**config.mk**
```make
export PLATFORM = asap7
export DESIGN_NAME = symm_orth_ctrl_flat
export DESIGN_NICKNAME = d
export VERILOG_FILES = /design/src/rtl/symm_orth_ctrl_if.sv /design/src/rtl/symm_orth_ctrl.sv /design/src/flat_wrapper.sv
export SDC_FILE = /design/constraint.sdc
export NUM_CORES = 1
export LEC_CHECK = 0
export BUFFER_PORTS_ARGS = -buffer_cell BUFx2_ASAP7_75t_R
export CAP_MARGIN = 25
export CORE_ASPECT_RATIO = 1.1
export CORE_MARGIN = 1
export CORE_UTILIZATION = 45
export CORNER = BC
export DETAILED_ROUTE_END_ITERATION = 12
export GPL_ROUTABILITY_DRIVEN = 1
export PLACE_DENSITY = 0.71
export SYNTH_ARGS = -nofsm -noshare
export SYNTH_HDL_FRONTEND = slang
export SYNTH_SLANG_ARGS = --single-unit
```
**constraint.sdc**
```tcl
# times in ps, capacitances in fF
create_clock -name clk_ctrl -period 620 [get_ports clk_ctrl]
set_input_delay 124 -clock clk_ctrl [delete_from_list [all_inputs] [get_ports clk_ctrl]]
set_output_delay 124 -clock clk_ctrl [all_outputs]
set_load 5 [all_outputs]
```
**src/rtl/symm_orth_ctrl_if.sv**
```systemverilog
// Strobe/handshake bundle between the FastICA orthogonalization sequencer and its environment.
// Valid/ready usage: mm_start is a one-cycle launch; mm_done is a one-cycle completion pulse, accepted only after the launch cycle.
interface symm_orth_ctrl_if #(
  parameter int ITER_W = 4
);
  logic              start;
  logic              abort;
  logic [ITER_W-1:0] num_iter;
  logic              mm_done;
  logic              mm_start;
  logic              mm_sel;
  logic              en_mul2;
  logic              en_sub;
  logic              w_load;
  logic              busy;
  logic              done;
  logic              err;
  logic [ITER_W-1:0] iter_cnt;
  logic [2:0]        dbg_state;

  modport master (
    output start, abort, num_iter, mm_done,
    input  mm_start, mm_sel, en_mul2, en_sub, w_load, busy, done, err, iter_cnt, dbg_state
  );

  modport slave (
    input  start, abort, num_iter, mm_done,
    output mm_start, mm_sel, en_mul2, en_sub, w_load, busy, done, err, iter_cnt, dbg_state
  );
endinterface

```
**src/rtl/symm_orth_ctrl.sv**
```systemverilog
// Sequencer for W <- 1.5*W - 0.5*W*(W^T*W), iterated num_iter times, with a per-multiply watchdog.
// Issues strobes only; every output is registered and derived from the next state.
module symm_orth_ctrl #(
  parameter int ITER_W  = 4,
  parameter int TO_W    = 8,
  parameter int TIMEOUT = 200
) (
  input  logic           clk_ctrl,
  input  logic           rstn_ctrl,
  symm_orth_ctrl_if.slave bus
);

  typedef enum logic [2:0] {
    IDLE = 3'd0,
    MM1  = 3'd1,
    MM2  = 3'd2,
    SUB  = 3'd3,
    WB   = 3'd4,
    FIN  = 3'd5,
    ERR  = 3'd6
  } state_t;

  localparam logic [TO_W-1:0] LP_TIMEOUT = TO_W'(TIMEOUT);

  state_t            r_state;
  logic [TO_W-1:0]   r_wd;
  logic [ITER_W-1:0] r_iter;
  logic [ITER_W-1:0] r_num;
  logic              r_mm_start;
  logic              r_mm_sel;
  logic              r_en_mul2;
  logic              r_en_sub;
  logic              r_w_load;
  logic              r_busy;
  logic              r_done;
  logic              r_err;

  state_t            w_nxt;
  logic [TO_W-1:0]   w_wd_nxt;
  logic [ITER_W-1:0] w_iter_nxt;
  logic [ITER_W-1:0] w_num_nxt;
  logic [ITER_W-1:0] w_iter_inc;
  logic              w_done_ok;
  logic              w_accept;

  // A completion pulse coinciding with the launch cycle belongs to no multiply of ours.
  assign w_done_ok  = bus.mm_done & ~r_mm_start;
  assign w_iter_inc = r_iter + ITER_W'(1);
  assign w_accept   = bus.start & ((r_state == IDLE) | (r_state == ERR));

  always_comb begin
    w_nxt      = r_state;
    w_wd_nxt   = r_wd;
    w_iter_nxt = r_iter;
    w_num_nxt  = r_num;
    if (bus.abort) begin
      w_nxt = IDLE;
    end else begin
      case (r_state)
        IDLE, ERR: begin
          if (w_accept) begin
            w_iter_nxt = '0;
            if (bus.num_iter == '0) begin
              w_nxt = FIN;
            end else begin
              w_nxt     = MM1;
              w_num_nxt = bus.num_iter;
              w_wd_nxt  = '0;
            end
          end
        end
        MM1: begin
          if (w_done_ok) begin
            w_nxt    = MM2;
            w_wd_nxt = '0;
          end else if (r_wd == LP_TIMEOUT) begin
            w_nxt = ERR;
          end else begin
            w_wd_nxt = r_wd + TO_W'(1);
          end
        end
        MM2: begin
          if (w_done_ok) begin
            w_nxt = SUB;
          end else if (r_wd == LP_TIMEOUT) begin
            w_nxt = ERR;
          end else begin
            w_wd_nxt = r_wd + TO_W'(1);
          end
        end
        SUB: w_nxt = WB;
        WB: begin
          w_iter_nxt = w_iter_inc;
          if (w_iter_inc == r_num) begin
            w_nxt = FIN;
          end else begin
            w_nxt    = MM1;
            w_wd_nxt = '0;
          end
        end
        FIN:     w_nxt = IDLE;
        default: w_nxt = IDLE;
      endcase
    end
  end

  always_ff @(posedge clk_ctrl or negedge rstn_ctrl) begin
    if (!rstn_ctrl) begin
      r_state    <= IDLE;
      r_wd       <= '0;
      r_iter     <= '0;
      r_num      <= '0;
      r_mm_start <= 1'b0;
      r_mm_sel   <= 1'b0;
      r_en_mul2  <= 1'b0;
      r_en_sub   <= 1'b0;
      r_w_load   <= 1'b0;
      r_busy     <= 1'b0;
      r_done     <= 1'b0;
      r_err      <= 1'b0;
    end else begin
      r_state    <= w_nxt;
      r_wd       <= w_wd_nxt;
      r_iter     <= w_iter_nxt;
      r_num      <= w_num_nxt;
      // Launch strobes fire only on entry; the scaler runs alongside the second multiply.
      r_mm_start <= ((w_nxt == MM1) & (r_state != MM1)) | ((w_nxt == MM2) & (r_state != MM2));
      r_mm_sel   <= (w_nxt == MM2);
      r_en_mul2  <= (w_nxt == MM2) & (r_state != MM2);
      r_en_sub   <= (w_nxt == SUB);
      r_w_load   <= (w_nxt == WB);
      r_busy     <= (w_nxt == MM1) | (w_nxt == MM2) | (w_nxt == SUB) | (w_nxt == WB);
      r_done     <= (w_nxt == FIN);
      r_err      <= (w_nxt == ERR);
    end
  end

  assign bus.mm_start  = r_mm_start;
  assign bus.mm_sel    = r_mm_sel;
  assign bus.en_mul2   = r_en_mul2;
  assign bus.en_sub    = r_en_sub;
  assign bus.w_load    = r_w_load;
  assign bus.busy      = r_busy;
  assign bus.done      = r_done;
  assign bus.err       = r_err;
  assign bus.iter_cnt  = r_iter;
  assign bus.dbg_state = r_state;

endmodule

```
**src/flat_wrapper.sv**
```systemverilog
// flat-port wrapper written by rule: the top's interface ports become plain ports
module symm_orth_ctrl_flat 
#(
  parameter int ITER_W  = 4,
  parameter int TO_W    = 8,
  parameter int TIMEOUT = 200
)
  (clk_ctrl, rstn_ctrl, bus_start, bus_abort, bus_num_iter, bus_mm_done, bus_mm_start, bus_mm_sel, bus_en_mul2, bus_en_sub, bus_w_load, bus_busy, bus_done, bus_err, bus_iter_cnt, bus_dbg_state);
  symm_orth_ctrl_if #(.ITER_W(ITER_W)) bus_i ();
  input  logic clk_ctrl;
  input  logic rstn_ctrl;
  input wire logic [$bits(bus_i.start)-1:0] bus_start;
  input wire logic [$bits(bus_i.abort)-1:0] bus_abort;
  input wire logic [$bits(bus_i.num_iter)-1:0] bus_num_iter;
  input wire logic [$bits(bus_i.mm_done)-1:0] bus_mm_done;
  output wire logic [$bits(bus_i.mm_start)-1:0] bus_mm_start;
  output wire logic [$bits(bus_i.mm_sel)-1:0] bus_mm_sel;
  output wire logic [$bits(bus_i.en_mul2)-1:0] bus_en_mul2;
  output wire logic [$bits(bus_i.en_sub)-1:0] bus_en_sub;
  output wire logic [$bits(bus_i.w_load)-1:0] bus_w_load;
  output wire logic [$bits(bus_i.busy)-1:0] bus_busy;
  output wire logic [$bits(bus_i.done)-1:0] bus_done;
  output wire logic [$bits(bus_i.err)-1:0] bus_err;
  output wire logic [$bits(bus_i.iter_cnt)-1:0] bus_iter_cnt;
  output wire logic [$bits(bus_i.dbg_state)-1:0] bus_dbg_state;
  assign bus_i.start = bus_start;
  assign bus_i.abort = bus_abort;
  assign bus_i.num_iter = bus_num_iter;
  assign bus_i.mm_done = bus_mm_done;
  assign bus_mm_start = bus_i.mm_start;
  assign bus_mm_sel = bus_i.mm_sel;
  assign bus_en_mul2 = bus_i.en_mul2;
  assign bus_en_sub = bus_i.en_sub;
  assign bus_w_load = bus_i.w_load;
  assign bus_busy = bus_i.busy;
  assign bus_done = bus_i.done;
  assign bus_err = bus_i.err;
  assign bus_iter_cnt = bus_i.iter_cnt;
  assign bus_dbg_state = bus_i.dbg_state;
  symm_orth_ctrl #(.ITER_W(ITER_W), .TO_W(TO_W), .TIMEOUT(TIMEOUT)) u_core (.clk_ctrl(clk_ctrl), .rstn_ctrl(rstn_ctrl), .bus(bus_i));
endmodule
```
# Word level (Yosys, flattened, before mapping)
# Cells that the tools add are included.
dict set report word_totals {
  ff_bits 27
  inputBits 9
  output_inout_bits 15
  elab_cells 70
}
dict set report classes {
  n_addsub 2
  n_eq_ne 19
  n_mux 17
  n_bitwise 12
  n_reduce_logical 8
}
# op n
set op_table {}
lappend op_table {{$mux 8} 6}
lappend op_table {{$pmux 8 s4} 1}
lappend op_table {{$mux 3} 7}
lappend op_table {{$eq 3x3->1 const B} 5}
lappend op_table {{$pmux 3 s5} 1}
lappend op_table {{$eq 3x2->1 const B} 4}
lappend op_table {{$add 8x1->8 const B} 1}
lappend op_table {{$eq 8x8->1 const B} 1}
lappend op_table {{$pmux 4 s2} 1}
lappend op_table {{$eq 3x1->1 const B} 2}
lappend op_table {{$ne 2x2->1 const B} 3}
lappend op_table {{$reduce_and 6->1} 1}
lappend op_table {{$or 1x1->1} 5}
lappend op_table {{$add 4x1->4 const B} 1}
lappend op_table {{$and 1x1->1} 4}
lappend op_table {{$eq 4x4->1} 1}
lappend op_table {{$logic_not 4->1} 1}
lappend op_table {{$mux 4} 1}
lappend op_table {{$reduce_and 4->1} 1}
lappend op_table {{$reduce_bool 4->1} 1}
lappend op_table {{$logic_not 3->1} 1}
lappend op_table {{$ne 3x1->1 const B} 1}
lappend op_table {{$ne 3x2->1 const B} 1}
lappend op_table {{$not 1->1} 3}
lappend op_table {{4 further kinds} 4}

# Longest topological paths before layout
# Gate-level depths: netlist of run 1.
dict set report depth {
  word_depth 10
  depth_mapped 8
  mapped_depth_nobuf 6
}

# Worst setup path before layout of run 1
# No wires, ideal clock.
dict set report synth_path {
  path_kind {input -> register}
  start {input bus_num_iter[1]}
  end {register u_core.r_wd[7]}
  setup_time_ps 5.9
  arrival_time_ps 272.1
  required_time_ps 614.1
  slack_ps 341.9
  stages 7
  path_buffers 1
  cell_sequence {OR4x1 -> AOI211x1 -> OR4x1 -> AO21x1 -> BUFx6f -> OR4x1 -> OA211x2}
}
dict set report synth_between {
  elab_chain_len 3
}
# item line_no
set synth_lines {}
lappend synth_lines {{start: declaration} flat_wrapper.sv:14} ;# input wire logic [$bits(bus_i.num_iter)-1:0] bus_num_iter;
lappend synth_lines {{$logic_not 4->1} symm_orth_ctrl.sv:63} ;# if (bus.num_iter == '0) begin
lappend synth_lines {{$ne 2x2->1 (no source line)} -}
lappend synth_lines {{$reduce_and 6->1 (no source line)} -}
lappend synth_lines {{end signal: assignment} symm_orth_ctrl.sv:123} ;# r_wd <= w_wd_nxt;
lappend synth_lines {{end: declaration} symm_orth_ctrl.sv:26} ;# logic [TO_W-1:0] r_wd;
# No other way between the ends.
# A chain may end at the register's enable or synchronous reset.

# Worst setup path in the final report of run 1
dict set report layout_path {
  start {register u_core.r_state[2], in the netlist u_core.bus.dbg_state[2]}
  end {output bus_dbg_state[2]}
}
# item line_no
set layout_lines {}
lappend layout_lines {{start: declaration} symm_orth_ctrl.sv:25} ;# state_t r_state;
lappend layout_lines {{start signal: assignment} symm_orth_ctrl.sv:122} ;# r_state <= w_nxt;
lappend layout_lines {{end: declaration} flat_wrapper.sv:25} ;# output wire logic [$bits(bus_i.dbg_state)-1:0] bus_dbg_state;
# No word-level cell between the ends.

==> impl_metrics.tcl, run 1 <==
set metrics [dict create \
    maxCapViolations 0 \
    synth-simple-area-share_pct 25.5 \
    route.detailed.wl_per_inst_um 1.39 \
    worst_r2r_endpoint "u_core.r_wd[7]" \
    ys_seq_area_share_pct 41.7 \
    synth_xor_xnor_area_share_pct 5.94 \
    p_leak_uw 0.0136 \
    finClkSkew_ps 5.20 \
    synth-main-ff-cell "DFFASRHQNx1" \
    dpl_cell_area_um2 28.2 \
    drc 0 \
    die-area_um2 88.1 \
    die_w_um 9.04 \
    dp_slack_ps 316 \
    relSlewSlack_pct 71.7 \
    critPathLaunchType "register" \
    finalCriticalPeriod_ps 282 \
    p_per_area_mw_per_mm2 5410 \
    grt_max_degree 28 \
    clk_pin_slew_ps 38 \
    crit_arrival_ps 158 \
    via_per_inst 5.77 \
    critPathMaxFanout 9 \
    postCtsSetupRepairBufs 0 \
    synth_comb_area_leader "simple AND/OR/NAND/NOR gates" \
    globalplace.congestion 0.504 \
    cts_hold_buf 0 \
    synth.avg_cell_area_um2 0.140 \
    synth_most_common_cell "DFFASRHQNx1" \
    dr_total_vias 1609 \
    slew_violations 0 \
    rows 28 \
    min_path_type "register to register" \
    cts_made_buffers 3 \
    cts_max_level 1 \
    yosys_warnings 1 \
    overflow 0 \
    clk_latency_ps 40 \
    hold_viol_final 0 \
    synth-async-reset-ratio_pct 100 \
    cts-root-buf "BUFx2" \
    drt-initial-drc-count 62 \
    diodes 0 \
    drtPass1Iterations 2 \
    synth_fa_ha_area_share_pct 0 \
    end_kind "primary output" \
    r2r_cells 6 \
    hold_path_depth 1 \
    critPathRequiredTime_ps 496 \
    worst_pin_slew_ps 90.4 \
    setup_viol 0 \
    dp_hpwl_um 307 \
    core_um2 52.7 \
    rr_startpoint "u_core.bus.dbg_state[2]" \
    clock-sinks 27 \
    ys_ff_latch 27 \
    cp-startpoint "u_core.bus.dbg_state[2]" \
    synth_area_leader_cell "DFFASRHQNx1" \
    timing.final.ws_setup_ps 338 \
    ys_top_cells_by_count "27 x DFFASRHQNx1, 24 x INVx1, 15 x AO21x1, 11 x NOR2x1" \
    synth_cell_types 35 \
    die_h_um 9.75 \
    clockBufferDepth 2 \
    design_area_um2 28.5 \
    max-vdd-ir-drop_v 0.00131 \
    portBuffers 23 \
    layout.nets 233 \
    cp-endpoint "bus_dbg_state[2]" \
    r2r_setup_slack_ps 375 \
    finalCritPeriodShare_pct 45.6 \
    drive_above_1_share_pct 27.4 \
    grt_pass1_vias 1546 \
    ctsResizeCount 0 \
    synth_compound_area_share_pct 18.2 \
    syn_to_final_growth_pct 16.1 \
    ios 24 \
    critPathKind "register to primary output" \
    grt_use_total_pct 5.64 \
    rsz0062_at_grt "no" \
    outcome "complete, no violations" \
    syn_inst 176 \
    fmax_mhz 3540 \
    netlist_area_um2 24.6 \
    initial_core_util_pct 46.6 \
    utilization_pct 54.1 \
    grt_pass1_wl_um 645 \
    fin_setup_tns_ps 0 \
    yosysTopAreaCellShare_pct 41.7 \
    synth_area_leaders "DFFASRHQNx1 42%, AO21x1 5.3%, INVx1 4.3%" \
    wl_um 388 \
    antenna_left 0 \
    cts_tree "done" \
]
## metal layers
layer / up-vias / wire, µm / track usage (%)
M3: 67 / 197 / 11.7
M4: 12 / 34 / 2.08
M6: 0 / 0 / 0
M7: - / 0 / 0
M1: 659 / - / -
M2: 871 / 150 / 12.5
M5: 0 / 5 / 1.14
## layout by cell type (no fill, tap or decap), types with 2 or more instances in the layout
| cell type | n |
|---|---|
| AND2x2 | 8 |
| AND3x1 | 9 |
| AND4x1 | 5 |
| AO21x1 | 15 |
| AO22x1 | 2 |
| AO32x1 | 2 |
| AOI211x1 | 2 |
| AOI21x1 | 4 |
| BUFx2 | 26 |
| DFFASRHQNx1 | 27 |
| INVx1 | 24 |
| INVx3 | 2 |
| INVx4 | 2 |
| NAND2x1 | 10 |
| NOR2x1 | 11 |
| NOR3x1 | 2 |
| OA211x2 | 4 |
| OA21x2 | 4 |
| OAI21x1 | 2 |
| OR2x2 | 5 |
| OR3x1 | 10 |
| OR4x1 | 5 |
| TIEHIx1 | 27 |
| XNOR2x2 | 5 |
| XOR2x2 | 3 |
## critical path: stages, from the launching register on
cell         delay [ps]
DFFASRHQNx1          72
INVx3                21
BUFx2                24
## worst min-delay path by stage
| stage | startpoint | to | slack (ps) |
|---|---|---|---|
| floorplan | u_core.r_wd[4] | u_core.r_wd[4] | 43 |
| global placement | u_core.r_wd[4] | u_core.r_wd[4] | 45 |
| detailed placement | u_core.r_wd[4] | u_core.r_wd[4] | 45 |
| CTS | u_core.r_wd[4] | u_core.r_wd[4] | 46 |
| global route | u_core.r_wd[4] | u_core.r_wd[4] | 48 |
| finish | u_core.r_wd[4] | u_core.r_wd[4] | 46 |
## logic make-up after synthesis
kind of cell           count (synthesis)
buffers and inverters                 33
XOR/XNOR                               9
flip-flops                            27
AND/OR/NAND/NOR                       67
other                                  1
AO/OA/AOI/OAI                         39
## report_power, final
part           total [µW]  switching (µW)  internal (µW)
Combinational        63.2            34.5           28.6
Sequential           61.8            8.99           52.8
Clock                29.3            21.4           7.85
Total                 154            64.9           89.3
## area by class of cell
class	instances	area [µm²]
tie cells	27	1.18
well taps	56	1.63
repair buffers	23	1.68
multi-input cells	115	12.2
fillers	299	24.2
flip-flops and latches	27	10.2
clock buffers	3	0.219
clock inverters	1	0.0875
inverters	27	1.28
## stage by stage
stage / std cells / total power [µW] / hold WS [ps]
3_5_place_dp: 275 / 127 / 45.2
5_1_grt: 279 / 160 / 47.5
2_1_floorplan: 202 / 119 / 42.5
6_report: 279 / 154 / 46.2
4_1_cts: 279 / 155 / 46.0
3_3_place_gp: 275 / 126 / 44.7
## flip-flops by register name, summed over array words and instances (netlist names), 3 cells and up
signal                flops
u_core.bus.dbg_state      3
u_core.bus.iter_cnt       4
u_core.r_num              4
u_core.r_wd               8
(Power assumes the default switching activity.)
==> run 2: changes to the inputs <==
ABC_AREA = 1   (was default)
PLACE_DENSITY = 0.73   (was 0.71)
clock period = 255 ps   (was 620 ps; I/O delays follow)
==> impl_metrics.tcl, run 2 <==
set metrics [dict create \
    outcome "complete, no violations" \
    synth_area_leaders "DFFASRHQNx1 38%, NOR2x1 11%, NAND2x1 10%" \
    top_register "u_core.r_wd" \
    fmax_mhz 4120 \
    nFillCells 330 \
    worst_pin_slew_ps 88.5 \
    end_kind "register" \
    min_path_type "primary input to asynchronous set/reset pin" \
    slew_violations 0 \
    overflow 0 \
    drt-initial-drc-count 28 \
    critPathKind "register to register" \
    portBuffers 23 \
    globalplace.congestion 0.574 \
    synth-main-ff-cell "DFFASRHQNx1" \
    dp_slack_ps 20.0 \
    dp_hpwl_um 335 \
    layout.nets 265 \
    rsz0062_at_grt "no" \
    critPathRequiredTime_ps 281 \
    drive_above_1_share_pct 21.2 \
    maxCapViolations 0 \
    syn_to_final_growth_pct 15.5 \
    finClkSkew_ps 4.11 \
    ys_top_cells_by_count "35 x NOR2x1, 31 x NAND2x1, 28 x INVx1, 27 x DFFASRHQNx1, 17 x OAI21x1" \
    ys_ff_latch 27 \
    final_common_cell "NOR2x1" \
    relSlewSlack_pct 72.4 \
    drtPass1Iterations 4 \
    die-area_um2 95.2 \
    timing.final.ws_setup_ps 12.5 \
    grt_pass1_wl_um 698 \
    finalCritPeriodShare_pct 95.1 \
    clk_pin_slew_ps 36 \
    wl_um 415 \
    synth_xor_xnor_area_share_pct 3.72 \
    synth.avg_cell_area_um2 0.132 \
    antenna_left 0 \
    whs_ps 19.2 \
    fin_setup_tns_ps 0 \
    synth_area_leader_cell "DFFASRHQNx1" \
    p_per_area_mw_per_mm2 10200 \
    grt_max_degree 28 \
    core_um2 57.5 \
    p_leak_uw 0.0153 \
    layout_common_cells "35 x NOR2x1, 31 x NAND2x1, 28 x INVx1" \
    via_per_inst 5.39 \
    ys_seq_area_share_pct 37.8 \
    syn_inst 205 \
    synth_fa_ha_area_share_pct 0 \
    clock-sinks 27 \
    synth-simple-area-share_pct 33.6 \
    drc 0 \
    synth-async-reset-ratio_pct 100 \
    setup_viol 0 \
    max-vdd-ir-drop_v 0.00293 \
    grt_pass1_vias 1651 \
    largest_reg_flops 8 \
    route.detailed.wl_per_inst_um 1.33 \
    grt_use_total_pct 5.69 \
    dr_total_vias 1687 \
    cts_tree "done" \
    clockBufferDepth 2 \
    finalCriticalPeriod_ps 243 \
    totalPowerFinal_uw 320 \
    yosysTopAreaCellShare_pct 37.8 \
    die_h_um 10.1 \
    rows 29 \
    hold_viol_final 0 \
    critPathLaunchType "register" \
    netlist_area_um2 27.1 \
    critPathMaxFanout 14 \
    initial_core_util_pct 47.1 \
    cts_made_buffers 3 \
    postCtsSetupRepairBufs 0 \
    die_w_um 9.40 \
    cts-root-buf "BUFx2" \
    synth_comb_area_leader "simple AND/OR/NAND/NOR gates" \
    r2r_setup_slack_ps 12 \
    cts_max_level 1 \
    synth_most_common_cell "NOR2x1" \
    ctsResizeCount 0 \
    crit_arrival_ps 269 \
    diodes 0 \
    cts_hold_buf 0 \
    yosys_warnings 1 \
    ios 24 \
    synth_compound_area_share_pct 15.7 \
    synth_cell_types 29 \
    clk_latency_ps 39 \
]
==> run 2: cell count changes in the layout (fill, tap and decap cells not counted), sizes merged, moves of 4 or more <==
cell | before | now
AND4 | 5 | 0
AOI21 | 4 | 8
OAI21 | 2 | 17
AO21 | 15 | 11
OA21 | 4 | 0
AND3 | 9 | 2
OR3 | 10 | 0
NOR2 | 11 | 39
OA211 | 4 | 0
AND2 | 8 | 3
INV | 28 | 35
NAND2 | 10 | 37
==> run 2: critical path: stages (launching register included) <==
cell         delay [ps]
DFFASRHQNx1          77
OAI21x1              28
INVx1                12
OAI21x1              12
NAND2x1               8
NOR2x1               12
NAND2x2              10
NAND2x2              12
BUFx3                31
NAND2x1              13
OAI21x1               7
==> run 2: layout make-up <==
type                    count  area (µm²)  share of cell area [%]
clock buffers               3       0.219                   0.700
clock inverters             1      0.0875                   0.280
inverters                  34        1.63                    5.22
multi-input cells         138        14.4                    45.9
flip-flops and latches     27        10.2                    32.7
well taps                  58        1.69                    5.41
tie cells                  27        1.18                    3.78
repair buffers             25        1.85                    5.92
==> run 2: cells by family after synthesis <==
logic type	Yosys count
buf+inv	39
simple gates	93
compound gates	39
xor+xnor	6
flops	27
other cells	1
==> run 2: metrics by stage <==
step           cells  util (%)  cell area, µm²
6_report         313      54.4            31.3
5_1_grt          313      54.4            31.3
4_1_cts          313      54.4            31.3
3_5_place_dp     309      53.8            31.0
3_3_place_gp     309      53.8            31.0
2_1_floorplan    231         -            28.2
==> run 2: worst paths after layout <==
kind / startpoint / to / cells after the start
worst min register to register: u_core.r_wd[1] / u_core.r_wd[1] / 2
worst max register to register: u_core.bus.iter_cnt[0] / u_core.r_wd[6] / 10
worst max-delay path: u_core.bus.iter_cnt[0] / u_core.r_wd[6] / 10
worst min-delay path: rstn_ctrl / u_core.bus.iter_cnt[3] / 1
min in group clk_ctrl: bus_num_iter[2] / u_core.r_num[2] / 2
max in group asynchronous: rstn_ctrl / u_core.r_wd[5] / 1
==> run 2: where the power goes <==
part / switching [µW] / internal, µW / total, µW
clock: 53.0 / 19.2 / 72.2
sequential: 17.1 / 119 / 136
combinational: 71.3 / 40.6 / 112
==> run 2: routing by layer <==
| layer | wire (µm) | up-vias | part of all wire (%) | track usage [%] |
|---|---|---|---|---|
| M3 | 213 | 58 | 51 | 12.3 |
| M6 | 0 | 0 | 0 | 0 |
| M1 | - | 704 | - | - |
| M2 | 161 | 912 | 39 | 11.9 |
| M4 | 26 | 13 | 6.3 | 1.43 |
| M7 | 0 | - | 0 | 0 |
| M5 | 13 | 0 | 3.1 | 1.87 |
==> run 3: changes to the inputs <==
REMOVE_ABC_BUFFERS = 1   (was default)
==> impl_metrics.tcl, run 3 (same netlist as run 2, synthesis figures left out) <==
set metrics [dict create \
    grt_use_total_pct 5.80 \
    ios 24 \
    critPathKind "register to register" \
    globalRoutem2Util_pct 12.7 \
    totalPowerFinal_uw 342 \
    nFillCells 356 \
    finalCritPeriodShare_pct 88.1 \
    overflow 0 \
    max-vdd-ir-drop_v 0.00238 \
    grt_pass1_wl_um 710 \
    clk_pin_slew_ps 35 \
    cpMostUsedCell "NAND2x2" \
    die_h_um 10.1 \
    layout.nets 266 \
    critPathMaxFanout 8 \
    seq_power_share_pct 39.2 \
    cts_max_level 1 \
    maxCapViolations 0 \
    pwr-share-comb_pct 33.7 \
    top_register "u_core.r_wd" \
    crit_path_top_delay_cell "DFFASRHQNx1" \
    clock-sinks 27 \
    crit_family "simple AND/OR/NAND/NOR gates" \
    grt_most_used_layer "M2" \
    crit_chain "NOR2x2, NAND2x2, NOR2x2, OAI21x1, NAND2x1, NAND2x2, NAND2x2, BUFx6f, NAND2x1, OAI21x1" \
    max_stage_delay_ps 71 \
    rsz0062_at_grt "no" \
    cts_tree "done" \
    clockBufferDepth 2 \
    hold_viol_final 0 \
    cts-root-buf "BUFx2" \
    cp.buffers_inverters 1 \
    p_leak_uw 0.0156 \
    drc 0 \
    grt_max_degree 28 \
    initial_core_util_pct 47.1 \
    m3_usage_pct 12.2 \
    ctsResizeCount 0 \
    cts_made_buffers 3 \
    clkPwrFrac_pct 27.1 \
    critPathRequiredTime_ps 280 \
    final_common_cell "NOR2x1" \
    setup_viol 0 \
    clk_latency_ps 39 \
    utilization_pct 54.9 \
    fin_setup_tns_ps 0 \
    globalplace.congestion 0.548 \
    largest_reg_flops 8 \
    crit_arrival_ps 250 \
    end_kind "register" \
    m4_usage_pct 1.78 \
    switching_share_pct 40.4 \
    drive_above_1_share_pct 21.5 \
    route.detailed.wl_per_inst_um 1.33 \
    drtPass1Iterations 3 \
    outcome "complete, no violations" \
    syn_to_final_growth_pct 16.5 \
    rows 29 \
    slew_violations 0 \
    diodes 0 \
    via_per_inst 5.54 \
    wl_um 419 \
    postCtsSetupRepairBufs 0 \
    grt_pass1_vias 1662 \
    finClkSkew_ps 4.35 \
    finalCriticalPeriod_ps 225 \
    dr_total_vias 1738 \
    relSlewSlack_pct 73.0 \
    p_per_area_mw_per_mm2 10900 \
    fmax_mhz 4450 \
    dp_hpwl_um 342 \
    core_um2 57.5 \
    layout_common_cells "35 x NOR2x1, 31 x NAND2x1, 28 x INVx1" \
    drt-initial-drc-count 20 \
    min_path_type "primary input to asynchronous set/reset pin" \
    p_int_uw 204 \
    die_w_um 9.40 \
    cts_hold_buf 0 \
    portBuffers 23 \
    worst_pin_slew_ps 86.2 \
    critPathLaunchType "register" \
    antenna_left 0 \
    die-area_um2 95.2 \
    p_sw_uw 138 \
]
-- run 3: power by group through the flow --
stage	Clock (µW)	Sequential (µW)	Combinational, µW
after floorplan	0	138	92.1
after global placement	0	138	115
after detailed placement	0	138	116
after CTS	94.7	135	116
after global routing	98.1	135	121
final	92.7	134	115
-- run 3: final timing paths --
check / to / from / cells after the start / slack (ps)
worst max-delay path: u_core.r_wd[6] / u_core.bus.iter_cnt[1] / 10 / 30
worst max register to register: u_core.r_wd[6] / u_core.bus.iter_cnt[1] / 10 / 30
worst min-delay path: u_core.bus.done / rstn_ctrl / 1 / 21
min in group clk_ctrl: u_core.r_num[3] / bus_num_iter[3] / 2 / 22
worst min register to register: u_core.r_wd[7] / u_core.r_wd[7] / 3 / 57
max in group asynchronous: u_core.r_wd[4] / rstn_ctrl / 1 / 215
-- run 3: metal layers --
layer  part of all wire, %  wire, µm
M2                      39       165
M3                      50       211
M4                     8.4        35
M5                     1.7         7
M6                       0         0
M7                       0         0
-- run 3: per-stage QoR --
step	cell area (µm²)	setup slack, ps	hold slack, ps	std cells
final	31.6	30.3	21.2	314
after global routing	31.6	21.3	19.9	314
after CTS	31.6	31.8	20.8	314
after detailed placement	31.1	36.2	56.3	310
after global placement	31.1	38.5	55.9	310
after floorplan	27.4	25.5	34.1	226
-- run 3: cell type report --
class	count	area [µm²]	area share [%]
tie cells	27	1.18	3.74
well taps	58	1.69	5.36
inverters	34	1.63	5.18
repair buffers	26	2.00	6.33
flip-flops and latches	27	10.2	32.4
clock buffers	4	0.452	1.43
multi-input cells	138	14.4	45.5
